--- config.mk ---
export PLATFORM = asap7
export DESIGN_NAME = cmp_result_filter
export DESIGN_NICKNAME = d
export VERILOG_FILES = /design/src/rtl/cmp_result_filter.sv
export SDC_FILE = /design/constraint.sdc
export NUM_CORES = 1
export LEC_CHECK = 0
export ABC_CLOCK_PERIOD_IN_PS = 490
export BUFFER_PORTS_ARGS = -buffer_cell BUFx4_ASAP7_75t_R
export CELL_PAD_IN_SITES_DETAIL_PLACEMENT = 1
export CELL_PAD_IN_SITES_GLOBAL_PLACEMENT = 1
export CORE_ASPECT_RATIO = 1.25
export CORE_UTILIZATION = 40
export CORNER = WC
export CTS_CLUSTER_DIAMETER = 10
export DETAILED_ROUTE_END_ITERATION = 12
export PLACE_DENSITY_LB_ADDON = 0.1
export SYNTH_ARGS = -nofsm -noshare
export SYNTH_HDL_FRONTEND = slang
export SYNTH_SLANG_ARGS = --single-unit
--- constraint.sdc ---
# times in ps, capacitances in fF
create_clock -name clk -period 490 [get_ports clk]
set_clock_uncertainty 5 [all_clocks]
set_input_delay 24.5 -clock clk [delete_from_list [all_inputs] [get_ports clk]]
set_output_delay 24.5 -clock clk [all_outputs]
set_load 10 [all_outputs]
--- src/rtl/cmp_result_filter.sv ---
// -----------------------------------------------------------------------------
// cmp_result_filter
//
// Debounce and event-tracking stage that sits directly after the 4-bit
// magnitude comparator. Valid one-hot comparator results are classified as
// ABOVE, BELOW or EQ. A new relation is committed only after DEBOUNCE
// consecutive identical valid samples. Committed entries into each relation
// are counted in saturating counters.
//
// Build option:
//   CMP_RESULT_CHECK_EN  defined   : a malformed valid sample sets the sticky
//                                    err flag and restarts the streak.
//                        undefined : a malformed valid sample is ignored like
//                                    an in_valid-low cycle; err is tied to 0.
//
// Parameters:
//   DEBOUNCE   consecutive identical valid samples needed to commit (1..15)
//   CNT_W      width of each saturating event counter
//
// Ports:
//   clk        in   clock, rising edge
//   rst        in   asynchronous active-high reset
//   in_valid   in   sample strobe for the comparator outputs
//   a_gt_b     in   comparator A>B
//   a_lt_b     in   comparator A<B
//   a_eq_b     in   comparator A==B
//   clr        in   synchronous clear of the counters and err
//   state      out  committed relation: 00 IDLE, 01 EQ, 10 ABOVE, 11 BELOW
//   state_chg  out  one-cycle pulse after a commit edge
//   gt_cnt     out  entries into ABOVE
//   lt_cnt     out  entries into BELOW
//   eq_cnt     out  entries into EQ
//   err        out  sticky malformed-sample flag
// -----------------------------------------------------------------------------
module cmp_result_filter #(
   parameter int unsigned DEBOUNCE = 3,
   parameter int unsigned CNT_W    = 8
) (
   input  logic             clk,
   input  logic             rst,
   input  logic             in_valid,
   input  logic             a_gt_b,
   input  logic             a_lt_b,
   input  logic             a_eq_b,
   input  logic             clr,
   output logic [1:0]       state,
   output logic             state_chg,
   output logic [CNT_W-1:0] gt_cnt,
   output logic [CNT_W-1:0] lt_cnt,
   output logic [CNT_W-1:0] eq_cnt,
   output logic             err
);

   typedef enum logic [1:0] {
      ST_IDLE  = 2'b00,
      ST_EQ    = 2'b01,
      ST_ABOVE = 2'b10,
      ST_BELOW = 2'b11
   } rel_e;

   localparam logic [3:0]       DEB     = 4'(DEBOUNCE);
   localparam logic [CNT_W-1:0] CNT_MAX = '1;
   localparam logic [CNT_W-1:0] CNT_ONE = CNT_W'(1);

   // The candidate reuses the relation encoding; ST_IDLE stands for "no
   // candidate", which can never match a classified sample.
   rel_e             state_q, state_d;
   rel_e             cand_q, cand_d;
   logic [3:0]       streak_q, streak_d;
   logic             chg_q, chg_d;
   logic [CNT_W-1:0] gt_q, gt_d;
   logic [CNT_W-1:0] lt_q, lt_d;
   logic [CNT_W-1:0] eq_q, eq_d;

   rel_e             cls;
   logic             code_ok;
   logic             smp_legal;
   logic             commit;

   // Sample classification: only the three one-hot codes are legal.
   always_comb begin
      cls     = ST_IDLE;
      code_ok = 1'b0;
      case ({a_gt_b, a_lt_b, a_eq_b})
         3'b100:  begin cls = ST_ABOVE; code_ok = 1'b1; end
         3'b010:  begin cls = ST_BELOW; code_ok = 1'b1; end
         3'b001:  begin cls = ST_EQ;    code_ok = 1'b1; end
         default: begin cls = ST_IDLE;  code_ok = 1'b0; end
      endcase
   end

   assign smp_legal = in_valid & code_ok;

`ifdef CMP_RESULT_CHECK_EN
   logic err_q, err_d;
   logic smp_illegal;
   assign smp_illegal = in_valid & ~code_ok;
`endif

   always_comb begin
      state_d  = state_q;
      cand_d   = cand_q;
      streak_d = streak_q;
      chg_d    = 1'b0;
      commit   = 1'b0;
      gt_d     = gt_q;
      lt_d     = lt_q;
      eq_d     = eq_q;
`ifdef CMP_RESULT_CHECK_EN
      err_d    = err_q;
`endif

      if (smp_legal) begin
         if (cls == cand_q) begin
            streak_d = (streak_q >= DEB) ? DEB : streak_q + 4'd1;
         end else begin
            cand_d   = cls;
            streak_d = 4'd1;
         end
         // Commit is judged on the updated streak so the DEBOUNCE-th sample
         // commits on its own edge; matching the current state never recounts.
         if ((streak_d == DEB) && (cand_d != state_q)) begin
            commit  = 1'b1;
            state_d = cand_d;
            chg_d   = 1'b1;
         end
      end
`ifdef CMP_RESULT_CHECK_EN
      else if (smp_illegal) begin
         cand_d   = ST_IDLE;
         streak_d = '0;
         err_d    = 1'b1;
      end
`endif

      if (commit) begin
         case (cand_d)
            ST_ABOVE: if (gt_q != CNT_MAX) gt_d = gt_q + CNT_ONE;
            ST_BELOW: if (lt_q != CNT_MAX) lt_d = lt_q + CNT_ONE;
            ST_EQ:    if (eq_q != CNT_MAX) eq_d = eq_q + CNT_ONE;
            default:  ;
         endcase
      end

      // Clear overrides any coincident increment but leaves the relation
      // tracking (state, candidate, streak, pulse) alone.
      if (clr) begin
         gt_d = '0;
         lt_d = '0;
         eq_d = '0;
`ifdef CMP_RESULT_CHECK_EN
         err_d = 1'b0;
`endif
      end
   end

   always_ff @(posedge clk or posedge rst) begin
      if (rst) begin
         state_q  <= ST_IDLE;
         cand_q   <= ST_IDLE;
         streak_q <= '0;
         chg_q    <= 1'b0;
         gt_q     <= '0;
         lt_q     <= '0;
         eq_q     <= '0;
      end else begin
         state_q  <= state_d;
         cand_q   <= cand_d;
         streak_q <= streak_d;
         chg_q    <= chg_d;
         gt_q     <= gt_d;
         lt_q     <= lt_d;
         eq_q     <= eq_d;
      end
   end

`ifdef CMP_RESULT_CHECK_EN
   always_ff @(posedge clk or posedge rst) begin
      if (rst) begin
         err_q <= 1'b0;
      end else begin
         err_q <= err_d;
      end
   end

   assign err = err_q;
`else
   assign err = 1'b0;
`endif

   assign state     = state_q;
   assign state_chg = chg_q;
   assign gt_cnt    = gt_q;
   assign lt_cnt    = lt_q;
   assign eq_cnt    = eq_q;

endmodule

--- asap7_excerpts/config.mk ---
# Some lines of asap7/config.mk
# A value set with ?= is a default, which the design's own settings replace.
export DONT_USE_CELLS          = *x1p*_ASAP7* *xp*_ASAP7*
export DONT_USE_CELLS          += SDF* ICG*
export IO_PLACER_H             ?= M4
export IO_PLACER_V             ?= M5
export MIN_ROUTING_LAYER       ?= M2
export MIN_CLK_ROUTING_LAYER   ?= M4
export MAX_ROUTING_LAYER       ?= M7
--- asap7_excerpts/tech.lef ---
# Some lines of asap7/lef/asap7_tech_1x_201209.lef
LAYER M2
  TYPE ROUTING ;
  DIRECTION HORIZONTAL ;
  WIDTH 0.018 ;
  PITCH 0.045 0.036 ;
END M2
LAYER M3
  TYPE ROUTING ;
  DIRECTION VERTICAL ;
  PITCH 0.036 ;
  WIDTH 0.018 ;
END M3
LAYER M4
  TYPE ROUTING ;
  DIRECTION HORIZONTAL ;
  PITCH 0.048 ;
  WIDTH 0.024 ;
END M4
LAYER M5
  TYPE ROUTING ;
  DIRECTION VERTICAL ;
  PITCH 0.048 ;
  WIDTH 0.024 ;
END M5
LAYER M6
  TYPE ROUTING ;
  DIRECTION HORIZONTAL ;
  PITCH 0.064 ;
  WIDTH 0.032 ;
END M6
LAYER M7
  TYPE ROUTING ;
  DIRECTION VERTICAL ;
  PITCH 0.064 ;
  WIDTH 0.032 ;
  TYPE ROUTING ;
  DIRECTION VERTICAL ;
END M7
# Some lines of asap7/lef/asap7sc7p5t_28_R_1x_220121a.lef
SITE asap7sc7p5t
  CLASS CORE ;
  SIZE 0.054 BY 0.270 ;
END asap7sc7p5t
--- asap7_excerpts/setRC.tcl ---
# Some lines of asap7/setRC.tcl
# kohm/um and fF/um, for estimates until the routed wires are extracted.
set_layer_rc -layer M2 -resistance 4.62311E-02 -capacitance 1.84542E-01
set_layer_rc -layer M3 -resistance 3.63251E-02 -capacitance 1.53955E-01
set_layer_rc -layer M4 -resistance 2.03083E-02 -capacitance 1.89434E-01
set_layer_rc -layer M5 -resistance 1.93005E-02 -capacitance 1.71593E-01
set_layer_rc -layer M6 -resistance 1.18619E-02 -capacitance 1.76146E-01
set_layer_rc -layer M7 -resistance 1.25311E-02 -capacitance 1.47030E-01
set_wire_rc -signal -resistance 3.23151E-02 -capacitance 1.73323E-01
set_wire_rc -clock -resistance 5.13971E-02 -capacitance 1.44549E-01
--- asap7_excerpts/cells.lib ---
/* Parts of the Liberty data used for synthesis and timing (excerpt, values as in the source).
   Cells: for some kinds of gate, the type with the most instances after synthesis (run 1). It also
   covers part of the worst setup path after synthesis (run 1). Delay tables are given for some arcs
   of that path, cut to the rows and columns near its slews and loads. Units and nominal conditions,
   the same in each file, are given once. Other cells, attributes and tables are omitted. */
/* asap7/lib/NLDM/asap7sc7p5t_INVBUF_RVT_SS_nldm_220122.lib.gz */
library (asap7sc7p5t_INVBUF_RVT_SS_nldm_211120) {
  delay_model : table_lookup;
  capacitive_load_unit (1,ff);
  leakage_power_unit : "1pW";
  time_unit : "1ps";
  voltage_unit : "1V";
  nom_temperature : 100;
  nom_voltage : 0.63;
  operating_conditions (PVT_0P63V_100C) {
    process : 1;
    temperature : 100;
    voltage : 0.63;
  }
  lu_table_template (delay_template_7x7_x1) {
    variable_1 : input_net_transition;
    variable_2 : total_output_net_capacitance;
  }
  cell (INVx1_ASAP7_75t_R) {
    area : 0.04374;
    leakage_power () {
      value : 707.158;
    }
    pin (Y) {
      direction : output;
      function : "!A";
      max_capacitance : 46.08;
      timing () {
        related_pin : "A";
        timing_sense : negative_unate;
        timing_type : combinational;
        cell_rise (delay_template_7x7_x1) {
          index_1 ("20, 40, 80");
          index_2 ("5.76, 11.52");
          values ( \
            "47.7034, 84.4857", \
            "55.3468, 92.0173", \
            "70.5385, 107.323" \
          );
        }
      }
    }
    pin (A) {
      direction : input;
      capacitance : 0.578766;
    }
  }
}
/* asap7/lib/NLDM/asap7sc7p5t_OA_RVT_SS_nldm_211120.lib.gz */
library (asap7sc7p5t_OA_RVT_SS_nldm_211120) {
  lu_table_template (delay_template_7x7_x1) {
    variable_1 : input_net_transition;
    variable_2 : total_output_net_capacitance;
  }
  cell (OA31x2_ASAP7_75t_R) {
    area : 0.2187;
    pin (Y) {
      direction : output;
      function : "(A1 * B1) + (A2 * B1) + (A3 * B1)";
      max_capacitance : 92.16;
      timing () {
        related_pin : "A1";
        timing_sense : positive_unate;
        timing_type : combinational;
        cell_rise (delay_template_7x7_x1) {
          index_1 ("10, 20, 40");
          index_2 ("1.44, 2.88, 5.76");
          values ( \
            "41.0075, 47.3617, 58.0625", \
            "44.0823, 50.4466, 61.1703", \
            "51.0581, 57.365, 68.0816" \
          );
        }
      }
    }
    pin (A1) {
      direction : input;
      capacitance : 0.82115;
    }
    pin (A2) {
      direction : input;
      capacitance : 0.825409;
    }
    pin (A3) {
      direction : input;
      capacitance : 1.00409;
    }
    pin (B1) {
      direction : input;
      capacitance : 0.466158;
    }
  }
}
/* asap7/lib/NLDM/asap7sc7p5t_SEQ_RVT_SS_nldm_220123.lib */
library (asap7sc7p5t_SEQ_RVT_SS_nldm_220123) {
  cell (DFFASRHQNx1_ASAP7_75t_R) {
    area : 0.37908;
    leakage_power () {
      value : 4004.39;
    }
    pin (QN) {
      direction : output;
      function : "IQN";
      max_capacitance : 46.08;
    }
    pin (CLK) {
      direction : input;
      capacitance : 0.433982;
    }
    pin (D) {
      direction : input;
      capacitance : 0.527811;
    }
    pin (RESETN) {
      direction : input;
      capacitance : 0.704025;
    }
    pin (SETN) {
      direction : input;
      capacitance : 1.02641;
    }
    ff (IQN,IQNN) {
      clear : "!SETN";
      clocked_on : "CLK";
      next_state : "!D";
      preset : "!RESETN";
    }
  }
}
/* asap7/lib/NLDM/asap7sc7p5t_SIMPLE_RVT_SS_nldm_211120.lib.gz */
library (asap7sc7p5t_SIMPLE_RVT_SS_nldm_211120) {
  lu_table_template (delay_template_7x7_x1) {
    variable_1 : input_net_transition;
    variable_2 : total_output_net_capacitance;
  }
  cell (AND2x2_ASAP7_75t_R) {
    area : 0.08748;
    leakage_power () {
      value : 2258.46;
    }
    pin (Y) {
      direction : output;
      function : "(A * B)";
      max_capacitance : 92.16;
    }
    pin (A) {
      direction : input;
      capacitance : 0.447496;
    }
    pin (B) {
      direction : input;
      capacitance : 0.490388;
    }
  }
  cell (AND2x4_ASAP7_75t_R) {
    area : 0.1458;
    pin (Y) {
      direction : output;
      function : "(A * B)";
      max_capacitance : 184.32;
      timing () {
        related_pin : "B";
        timing_sense : positive_unate;
        timing_type : combinational;
        cell_rise (delay_template_7x7_x1) {
          index_1 ("40, 80");
          index_2 ("2.88, 5.76, 11.52");
          values ( \
            "37.8685, 43.4613, 53.421", \
            "46.6679, 52.425, 62.5623" \
          );
        }
      }
    }
    pin (A) {
      direction : input;
      capacitance : 0.952813;
    }
    pin (B) {
      direction : input;
      capacitance : 0.914873;
    }
  }
  cell (OR3x2_ASAP7_75t_R) {
    area : 0.10206;
    pin (Y) {
      direction : output;
      function : "(A) + (B) + (C)";
      max_capacitance : 92.16;
      timing () {
        related_pin : "A";
        timing_sense : positive_unate;
        timing_type : combinational;
        cell_rise (delay_template_7x7_x1) {
          index_1 ("20, 40, 80");
          index_2 ("1.44, 2.88, 5.76");
          values ( \
            "27.4098, 32.49, 42.0591", \
            "33.9287, 39.0598, 48.6059", \
            "42.8343, 48.1096, 57.8241" \
          );
        }
      }
    }
    pin (A) {
      direction : input;
      capacitance : 0.54974;
    }
    pin (B) {
      direction : input;
      capacitance : 0.50876;
    }
    pin (C) {
      direction : input;
      capacitance : 0.538296;
    }
  }
}
# The excerpt's cells in the synthesized netlist (run 1)
# synth_cells_by_type
cell	n	area_um2
INVx1	36	1.575
DFFASRHQNx1	31	11.751
AND2x2	10	0.875
AND2x4	4	0.583
OA31x2	1	0.219
OR3x2	1	0.102
types not in the excerpt (34)	111	12.860
all cells	194	27.964

# Worst setup path after synthesis (run 1), arc by arc
# OpenSTA, ideal clock, no wires.
# synth_launch
path_type	register to register
launch_clk_at_ps	0.0
# synth_arcs
cell	arc	edges	input_transition_ps	fanout	load_fF	cell_delay_ps	out_arrival_ps
DFFASRHQNx1	CLK to QN	rise to fall	0.0	4	3.17	104.1	104.1
INVx1	A to Y	fall to rise	62.8	3	11.10	98.1	202.2
AND4x1	A to Y	rise to rise	163.4	1	0.81	73.6	275.8
OA31x2	A1 to Y	rise to rise	27.8	3	2.70	52.4	328.2
OR3x2	A to Y	rise to rise	30.0	5	3.00	36.2	364.3
BUFx6f	A to Y	rise to rise	26.9	10	6.67	33.2	397.5
OR3x1	C to Y	rise to rise	22.3	3	2.78	40.3	437.8
XNOR2x1	B to Y	rise to rise	44.3	1	0.91	38.2	476.0
AND2x4	B to Y	rise to rise	48.3	1	0.53	35.1	511.1
# synth_path_end
arrival_time_ps	511.1
required_time_ps	451.3
setup_slack_ps	-59.8

==> results of run 1 <==
[through the flow]
| step | cells | instance area (um2) | worst slack, ps | TNS, ps |
|---|---|---|---|---|
| floorplan | 224 | 29.3 | -8.12 | -22.4 |
| global placement | 332 | 34.8 | 2.60 | 0 |
| detailed placement | 332 | 34.8 | 2.37 | 0 |
| CTS | 347 | 36.1 | 0.307 | 0 |
| global route | 352 | 36.5 | -1.71 | -2.48 |
| finish | 352 | 36.5 | 12.5 | 0 |
[placed cells by master, fill, tap and decap left out, types with 2 or more instances in the layout]
master and instances:
INVx1 33, BUFx4 33, DFFASRHQNx1 31, TIEHIx1 31, BUFx2 31, AND2x2 10
OR4x1 9, OAI21x1 9, XNOR2x1 9, OA21x2 8, OR3x1 8, AO21x1 7
OR5x1 5, AND3x1 4, NAND2x1 4, AND2x4 4, AOI21x1 4, XNOR2x2 4
INVx2 3, OA211x2 3, INVx3 3, AND3x2 3, NOR3x1 3, NOR2x1 3
AND4x1 2, NAND3x1 2, BUFx3 2
[cell type report]
type | count | area (um2) | share of cell area, %
clock buffer | 7 | 0.744 | 2.04
inverter | 39 | 1.85 | 5.07
multi-input combinational | 113 | 13.3 | 36.3
timing repair buffer | 61 | 5.44 | 14.9
tie | 32 | 1.40 | 3.83
sequential | 31 | 11.8 | 32.2
clock inverter | 1 | 0.0729 | 0.200
tap | 68 | 1.98 | 5.43
[power by group]
part | switching [mW] | internal [mW]
sequential | 0.00439 | 0.0411
combinational | 0.0274 | 0.0198
clock | 0.0213 | 0.0209
[worst max-delay path by stage]
stage | end | from | slack [ps] | depth (start not counted)
after floorplan | eq_cnt[5] | state[1] | -8 | 8
after global placement | gt_cnt[3] | cand_q[1] | 3 | 8
after detailed placement | gt_cnt[3] | cand_q[1] | 2 | 8
after CTS | gt_cnt[5] | cand_q[1] | 0.3 | 8
after global routing | gt_cnt[0] | cand_q[1] | -2 | 9
final | gt_cnt[2] | cand_q[1] | 12 | 8
[state kept, by name, indices dropped and copies added (netlist names)]
signal     cells
eq_cnt         8
state_chg      1
state          2
gt_cnt         8
lt_cnt         8
streak_q       2
cand_q         2
[worst max-delay path, delay by kind of cell, from the launching register on]
kind                   cells  cell delay, ps
XOR/XNOR                   1              38
AND/OR/NAND/NOR            4             192
flip-flops                 1             109
AO/OA/AOI/OAI              1              40
buffers and inverters      2              67
[metal layers]
layer  part of all wire, %  routed length (um)  up-vias
M7                       0                   0        -
M4                     6.5                  36       27
M5                     4.3                  24        0
M1                       -                   -      771
M6                       0                   0        0
M2                      35                 192     1140
M3                      54                 301       78
[cell families (layout without fill, tap and decap cells)]
logic type | after synthesis | in the layout
AOI/OAI and AO/OA | 36 | 36
xor gates and xnor gates | 14 | 14
buffers and inverters | 48 | 108
DFF | 31 | 31
other | 2 | 32
and+or+nand+nor | 63 | 63
[what timing repair did]
action	4_1_cts	5_1_grt
pin swaps	0	3
setup endpoints to repair	1	6
gates resized for setup	1	1
endpoints found under the hold margin	23	0
hold buffers	7	0
cloned	0	0
setup buffers	0	5
==> metrics list, run 1 <==
- Result of the run: finished clean
- Detailed-placement wirelength estimate: 413 um
- Effective utilization at floorplan: 40.9%
* GRT Residual Overflow: 0
- Max capacitance violation total: 0
* Register-to-register path setup slack: 12 ps
- Dominant combinational cell family by area after synthesis: simple AND/OR/NAND/NOR gates
- The design draws 0.135 mW.
- Sequential-to-total area share from yosys stat: 42.0%
- For this run, global-route usage on M3 was measured as 15.5%.
* Vias in the first global route: 2055
* Largest area contributor in the synthesized netlist: DFFASRHQNx1
- Final cycle utilization of the critical path: 97.5%
* Critical path, cell by cell: INVx1 > BUFx2 > NAND2x1 > OR5x1 > AOI211x1 > AND4x2 > XNOR2x2 > AND2x2
* Chip Height: 11.3 um
- The number of clock buffers added by TritonCTS is 5.
* Routed WL: 554 um
* Synth top area share: 42.0%
- The most used flip-flop cell after synthesis is DFFASRHQNx1.
* Largest cells by area after synthesis: DFFASRHQNx1 (42%), INVx1 (5.6%), XNOR2x1 (5.6%), OAI21x1 (3.8%), OR4x1 (3.3%)
* Post-synthesis instance total: 194
- 0 antenna diodes ended up in the layout.
- The first global-routing pass estimated 930 um of wire.
- Mean instance size in the synthesized netlist: 0.144 um2
- In this run the remaining antenna-violating nets after routing total 0.
- Die ar.: 108 um2
- Counting along the longest clock path gives a buffer depth of 2.
* Routability Congestion: 0.504
- WHS: 16.8 ps
- Largest net degree at the start of global routing: 32
- Synthesized-area fraction occupied by ao, oa, aoi and oai cells: 15.1%
- For this run, design rule violations remaining after detail routing come to 0.
* FF-to-FF End: gt_cnt[2]
* TritonRoute pass-1 iters: 4
- The startpoint identified for the worst hold timing path is a_eq_b.
- Root cell of the clock tree: BUFx2
- The slowest stage of the critical path belongs to the cell DFFASRHQNx1.
- The worst setup path is launched from a flop.
- The worst hold path passes through 4 cells.
* M2 demand-to-capacity share in global routing: 13.0%
- Max-slew headroom: 29.1%
- Global routing used 2.44% of the available M4 tracks.
- Reg2reg start: cand_q[1]
* Area added between synthesis and finish: 30.6%
- Htree depth: 2
- Fillers: 512
* Number of primary I/O pins: 35
- Adder and majority cell fraction of the synthesized area: 0%
- Power density normalized to cell area: 3710 nW/um2
- The worst-case IR drop observed on VDD is 931 uV.
- For this run, the top clock speed supported by timing is 2.09 GHz.
* Cell leakage power: 466 nW
- For the worst setup path, the data arrival time is 525 ps.
* Final core area utilization: 53.4%
- CP endpoint kind: flop
- Clock latency on the worst-skew pair, taken at its later pin, is 77 ps.
- Basic-gate share of the synthesized area counting and, or, nand and nor cells: 23.8%
- Number of core rows: 34
- The total count of hold-check failures in the final report is 0.
- The die is 9.48 um wide.
- Count of clock tree sinks: 31
- CP required: 538 ps
- Fraction of synthesized cell area in xor and xnor cells: 8.50%
- In this run, distinct cell masters in the synthesized netlist total 40.
- Library cell with the highest instance count after synthesis: INVx1
- Port buffering added 33 buffers.
- After detailed routing, the average wire length per cell comes to 1.57 um.
- By count the netlist is led by INVx1 (36), DFFASRHQNx1 (31), AND2x2 (10).
- FF-to-FF path depth: 8
- The synthesized design contains 31 register bits.
* CTS tree: done
* Mean number of vias per cell: 5.73
* Total Nets Final: 290
- Type of the worst setup path: flop to flop
* Share of flip-flops with an asynchronous set or reset after synthesis: 100%
* Clock transition at path regs: 50 ps
- Global routing consumed, over all layers together, 6.88% of the routing resources.
* Proportion of layout cells with a drive suffix above 1: 40.8%
* Transition at the pin with the smallest max-transition slack: 227 ps
* Post-synthesis cell area: 28.0 um2
- Setup violations remaining at the end of the flow were counted as 0.
- Highest fanout seen on the critical path: 4
- After the first detailed-routing iteration, the DRC count stood at 33.
- Number of warning messages in the yosys log: 1
* Time the final worst path needs with I/O delays and setup: 478 ps
- Critical Path Max Stage Delay: 109 ps
- DR vias: 2016
- The path class of the tightest hold or removal check is primary input to flop.
- Busiest layer in global routing: M3
* Max-slew violation count: 0
* Placeable Area: 68.4 um2
- The worst hold path terminates at state[1].
No activity file was read; power rests on OpenSTA's default activity.
==> run 2: changes to the inputs <==
--- a/config.mk
+++ b/config.mk
@@ -5,7 +5,8 @@
 export SDC_FILE = /design/constraint.sdc
 export NUM_CORES = 1
 export LEC_CHECK = 0
-export ABC_CLOCK_PERIOD_IN_PS = 490
+export ABC_AREA = 1
+export ABC_CLOCK_PERIOD_IN_PS = 480
 export BUFFER_PORTS_ARGS = -buffer_cell BUFx4_ASAP7_75t_R
 export CELL_PAD_IN_SITES_DETAIL_PLACEMENT = 1
 export CELL_PAD_IN_SITES_GLOBAL_PLACEMENT = 1
==> constraint.sdc (replaced) <==
# times in ps, capacitances in fF
create_clock -name clk -period 480 [get_ports clk]
set_clock_uncertainty 5 [all_clocks]
set_input_delay 24 -clock clk [delete_from_list [all_inputs] [get_ports clk]]
set_output_delay 24 -clock clk [all_outputs]
set_load 10 [all_outputs]
==> run 2 against run 1 <==
Compared with the run above:
- core utilization fell by 4.3 points
- setup slack improved by 19 ps
- hold slack got worse by 15 ps
- count of clock-buffer cells in the layout rose by 1
- critical path depth rose by 2
- via count rose by 24%
- die area rose by 29%
- first-iteration DRC count fell by 27%
- sequential power fell by 15%
==> metrics list, run 2 <==
* Commonest cells after routing, fill and taps aside: NAND2x1 (40), BUFx4 (38), INVx1 (35)
- Global routing used 6.55% of the available tracks.
- Power density normalized to cell area: 2770 nW/um2
- In this run the cell area of the synthesized design comes to 38.3 um2.
- GRT Residual Overflow: 0
- At the end of routability-driven placement, the weighted congestion stood at 0.554.
* M2 demand-to-capacity share in global routing: 14.4%
- Total Nets Final: 371
- 0 antenna diodes ended up in the layout.
* Synth top area share: 30.7%
* Max Clk Rate: 2.23 GHz
* Transition at the pin with the smallest max-transition slack: 212 ps
* Relative contribution of combinational cells to total power: 32.0%
- The clock drives 31 sinks.
* Number of synthesized register bits: 31
- Nature of the critical path startpoint: flop
- Detailed-placement wirelength estimate: 538 um
- Mean instance size in the synthesized netlist: 0.132 um2
- At the end of the flow the core is filled with cells to 49.0%.
- Die Width: 10.8 um
* Number of post-CTS setup repair buffers: 0
- Time the final worst path needs with I/O delays and setup: 448 ps
* Final routed wire length divided by cell count: 1.53 um
* Largest cells by area after synthesis: DFFASRHQNx1 (31%), NAND2x1 (9.1%), NAND3x1 (7.5%), NOR2x1 (7.1%), OAI21x1 (7.0%)
- In this run the vertical extent of the chip is 12.9 um.
- Non-Filler Instances: 445
- STA classifies the critical path endpoint as a flop.
- Global routing used 2.08% of the available M4 tracks.
- The setup path with the least slack is of type flop to flop.
* Post-synthesis instance total: 289
- Peak supply drop: 1070 uV
* Total CTS buffers: 5
- Share of flip-flops with an asynchronous set or reset after synthesis: 100%
* TritonRoute pass-1 iters: 2
- Number of warning messages in the yosys log: 1
- CP required: 522 ps
- Highest fanout seen on the critical path: 10
* CTS tree: done
* Count of hold buffers inserted by post-cts repair: 1
* Routed WL: 680 um
* Cts repair resizes: 0
- The number of pins exceeding their max-slew limit in the final report came to 0.
- Mean number of vias per cell: 5.60
* Switching part of the total power: 39.0%
* Number of antenna-violating nets in the routed design: 0
- Commonest register cell after synthesis: DFFASRHQNx1
- Effective utilization at floorplan: 40.8%
* Residual DRC: 0
- Vias in the first global route: 2474
- For the final routed database, the setup TNS stands at 0 ps.
- Proportion of layout cells with a drive suffix above 1: 31.0%
- Distinct cell type count after synthesis: 26
- Detailed routing inserted a total of 2493 vias.
- Clock Power Share: 37.7%
* Number of placed instances with taps included: 436
- The largest total area in the synthesized netlist belongs to DFFASRHQNx1.
* Number of endpoints failing setup at the final stage: 0
- In this run the power spent charging and discharging nets is 0.0498 mW.
- Sequential elements use 30.7% of the synthesized area.
- Number of primary I/O pins: 35
- Total design power: 0.128 mW
* Int Pwr: 0.0773 mW
* IO buf count: 33
- For the worst setup path, the data arrival time is 490 ps.
- Iteration-0 DRC count of the detailed router: 24
* Busiest layer in global routing: M2
* Root cell of the clock tree: BUFx4
* Number of hold violations in the final report: 0
- Library cell with the highest instance count after synthesis: NAND2x1
* Clock transition at path regs: 31 ps
- Across the run, the number of max-cap violations was 0.
- Global-route wire length before repair: 1.16 mm
- After floorplanning, the core was divided into 40 placement rows.
- Unrepaired setup endpoints after global routing: no
- Placeable Area: 93.9 um2
* Cell leakage power: 529 nW
- M3 routing resource usage after global routing: 13.3%
- The library cell used most frequently in the layout, excluding fill and tap cells, is NAND2x1.
- Bufs on Longest Clock Path: 2
- List of most frequent post-synthesis cells: NAND2x1 (40), INVx1 (38), DFFASRHQNx1 (31), NOR2x1 (31), OAI21x1 (23)
- Compared with the post-synthesis result, the final layout area differs by 20.3%.
- Result of the run: finished clean
- The floorplan step defined a die boundary enclosing 139 um2.
- Sequential share of power: 30.2%
* Max-slew headroom: 33.8%
- The clock reaches the later pin of the worst-skew pair after 78 ps.
- The tightest min-delay check is of the primary input to asynchronous set/reset pin type.
- Largest net degree at the start of global routing: 32
* Htree depth: 2
- Final cycle utilization of the critical path: 93.4%
## run 2: per-stage QoR
stage          hold WS (ps)  instance area (um2)  setup WS (ps)
3_5_place_dp           82.1                 45.0           12.0
3_3_place_gp           82.1                 45.0           12.0
4_1_cts                4.36                 46.0           31.1
5_1_grt                6.64                 46.0           10.7
6_report               1.83                 46.0           31.8
2_1_floorplan          53.4                 39.6           1.91
## run 2: layout make-up
class | count | area (um2)
timing repair buffer | 48 | 4.48
clock buffer | 8 | 0.933
fill | 663 | 47.9
multi-input combinational | 198 | 22.8
tap | 80 | 2.33
sequential | 31 | 11.8
tie | 32 | 1.40
inverter | 48 | 2.32
## run 2: worst paths after layout
kind,depth (start not counted),start,end,slack (ps)
max,10,cand_q[1],eq_cnt[2],32
min,2,rst,eq_cnt[6],2
max reg2reg,10,cand_q[1],eq_cnt[2],32
min reg2reg,3,eq_cnt[3],eq_cnt[3],104
max in group asynchronous,2,rst,streak_q[1],423
min in group clk,3,clr,eq_cnt[3],16
## run 2: kinds of logic (layout without fill, tap and decap cells)
| kind of cell | Yosys count | in the layout | share of synthesized area [%] |
|---|---|---|---|
| buffers and inverters | 58 | 104 | 9.44 |
| and+or+nand+nor | 127 | 127 | 37.1 |
| xor gates and xnor gates | 14 | 14 | 5.90 |
| DFF | 31 | 31 | 30.7 |
| other | 2 | 32 | 0.228 |
| AOI/OAI and AO/OA | 57 | 57 | 16.6 |
## run 2: layer usage
layer,wire [um],part of all wire [%],vias up
M7,0,0,-
M6,0,0,0
M5,22,3.2,0
M4,32,4.7,25
M3,343,50,52
M2,281,41,1406
M1,-,-,1010
## run 2: critical path, cell delays in order, from the launching register on
cell and delay (ps):
DFFASRHQNx1 96, INVx1 33, NAND3x1 22, NAND2x1 34, OAI21x1 28, NOR2x1 33, NAND2x2 44, BUFx3 52
NOR2x2 27, NAND2x1 19, AOI21x1 19
## run 2: power by group through the flow
stage | registers [mW] | logic (mW) | clock network, mW
after floorplan | 0.0396 | 0.0356 | 0
after global placement | 0.0396 | 0.0410 | 0
after detailed placement | 0.0396 | 0.0410 | 0
after CTS | 0.0386 | 0.0413 | 0.0490
after global routing | 0.0387 | 0.0433 | 0.0512
final | 0.0386 | 0.0409 | 0.0481
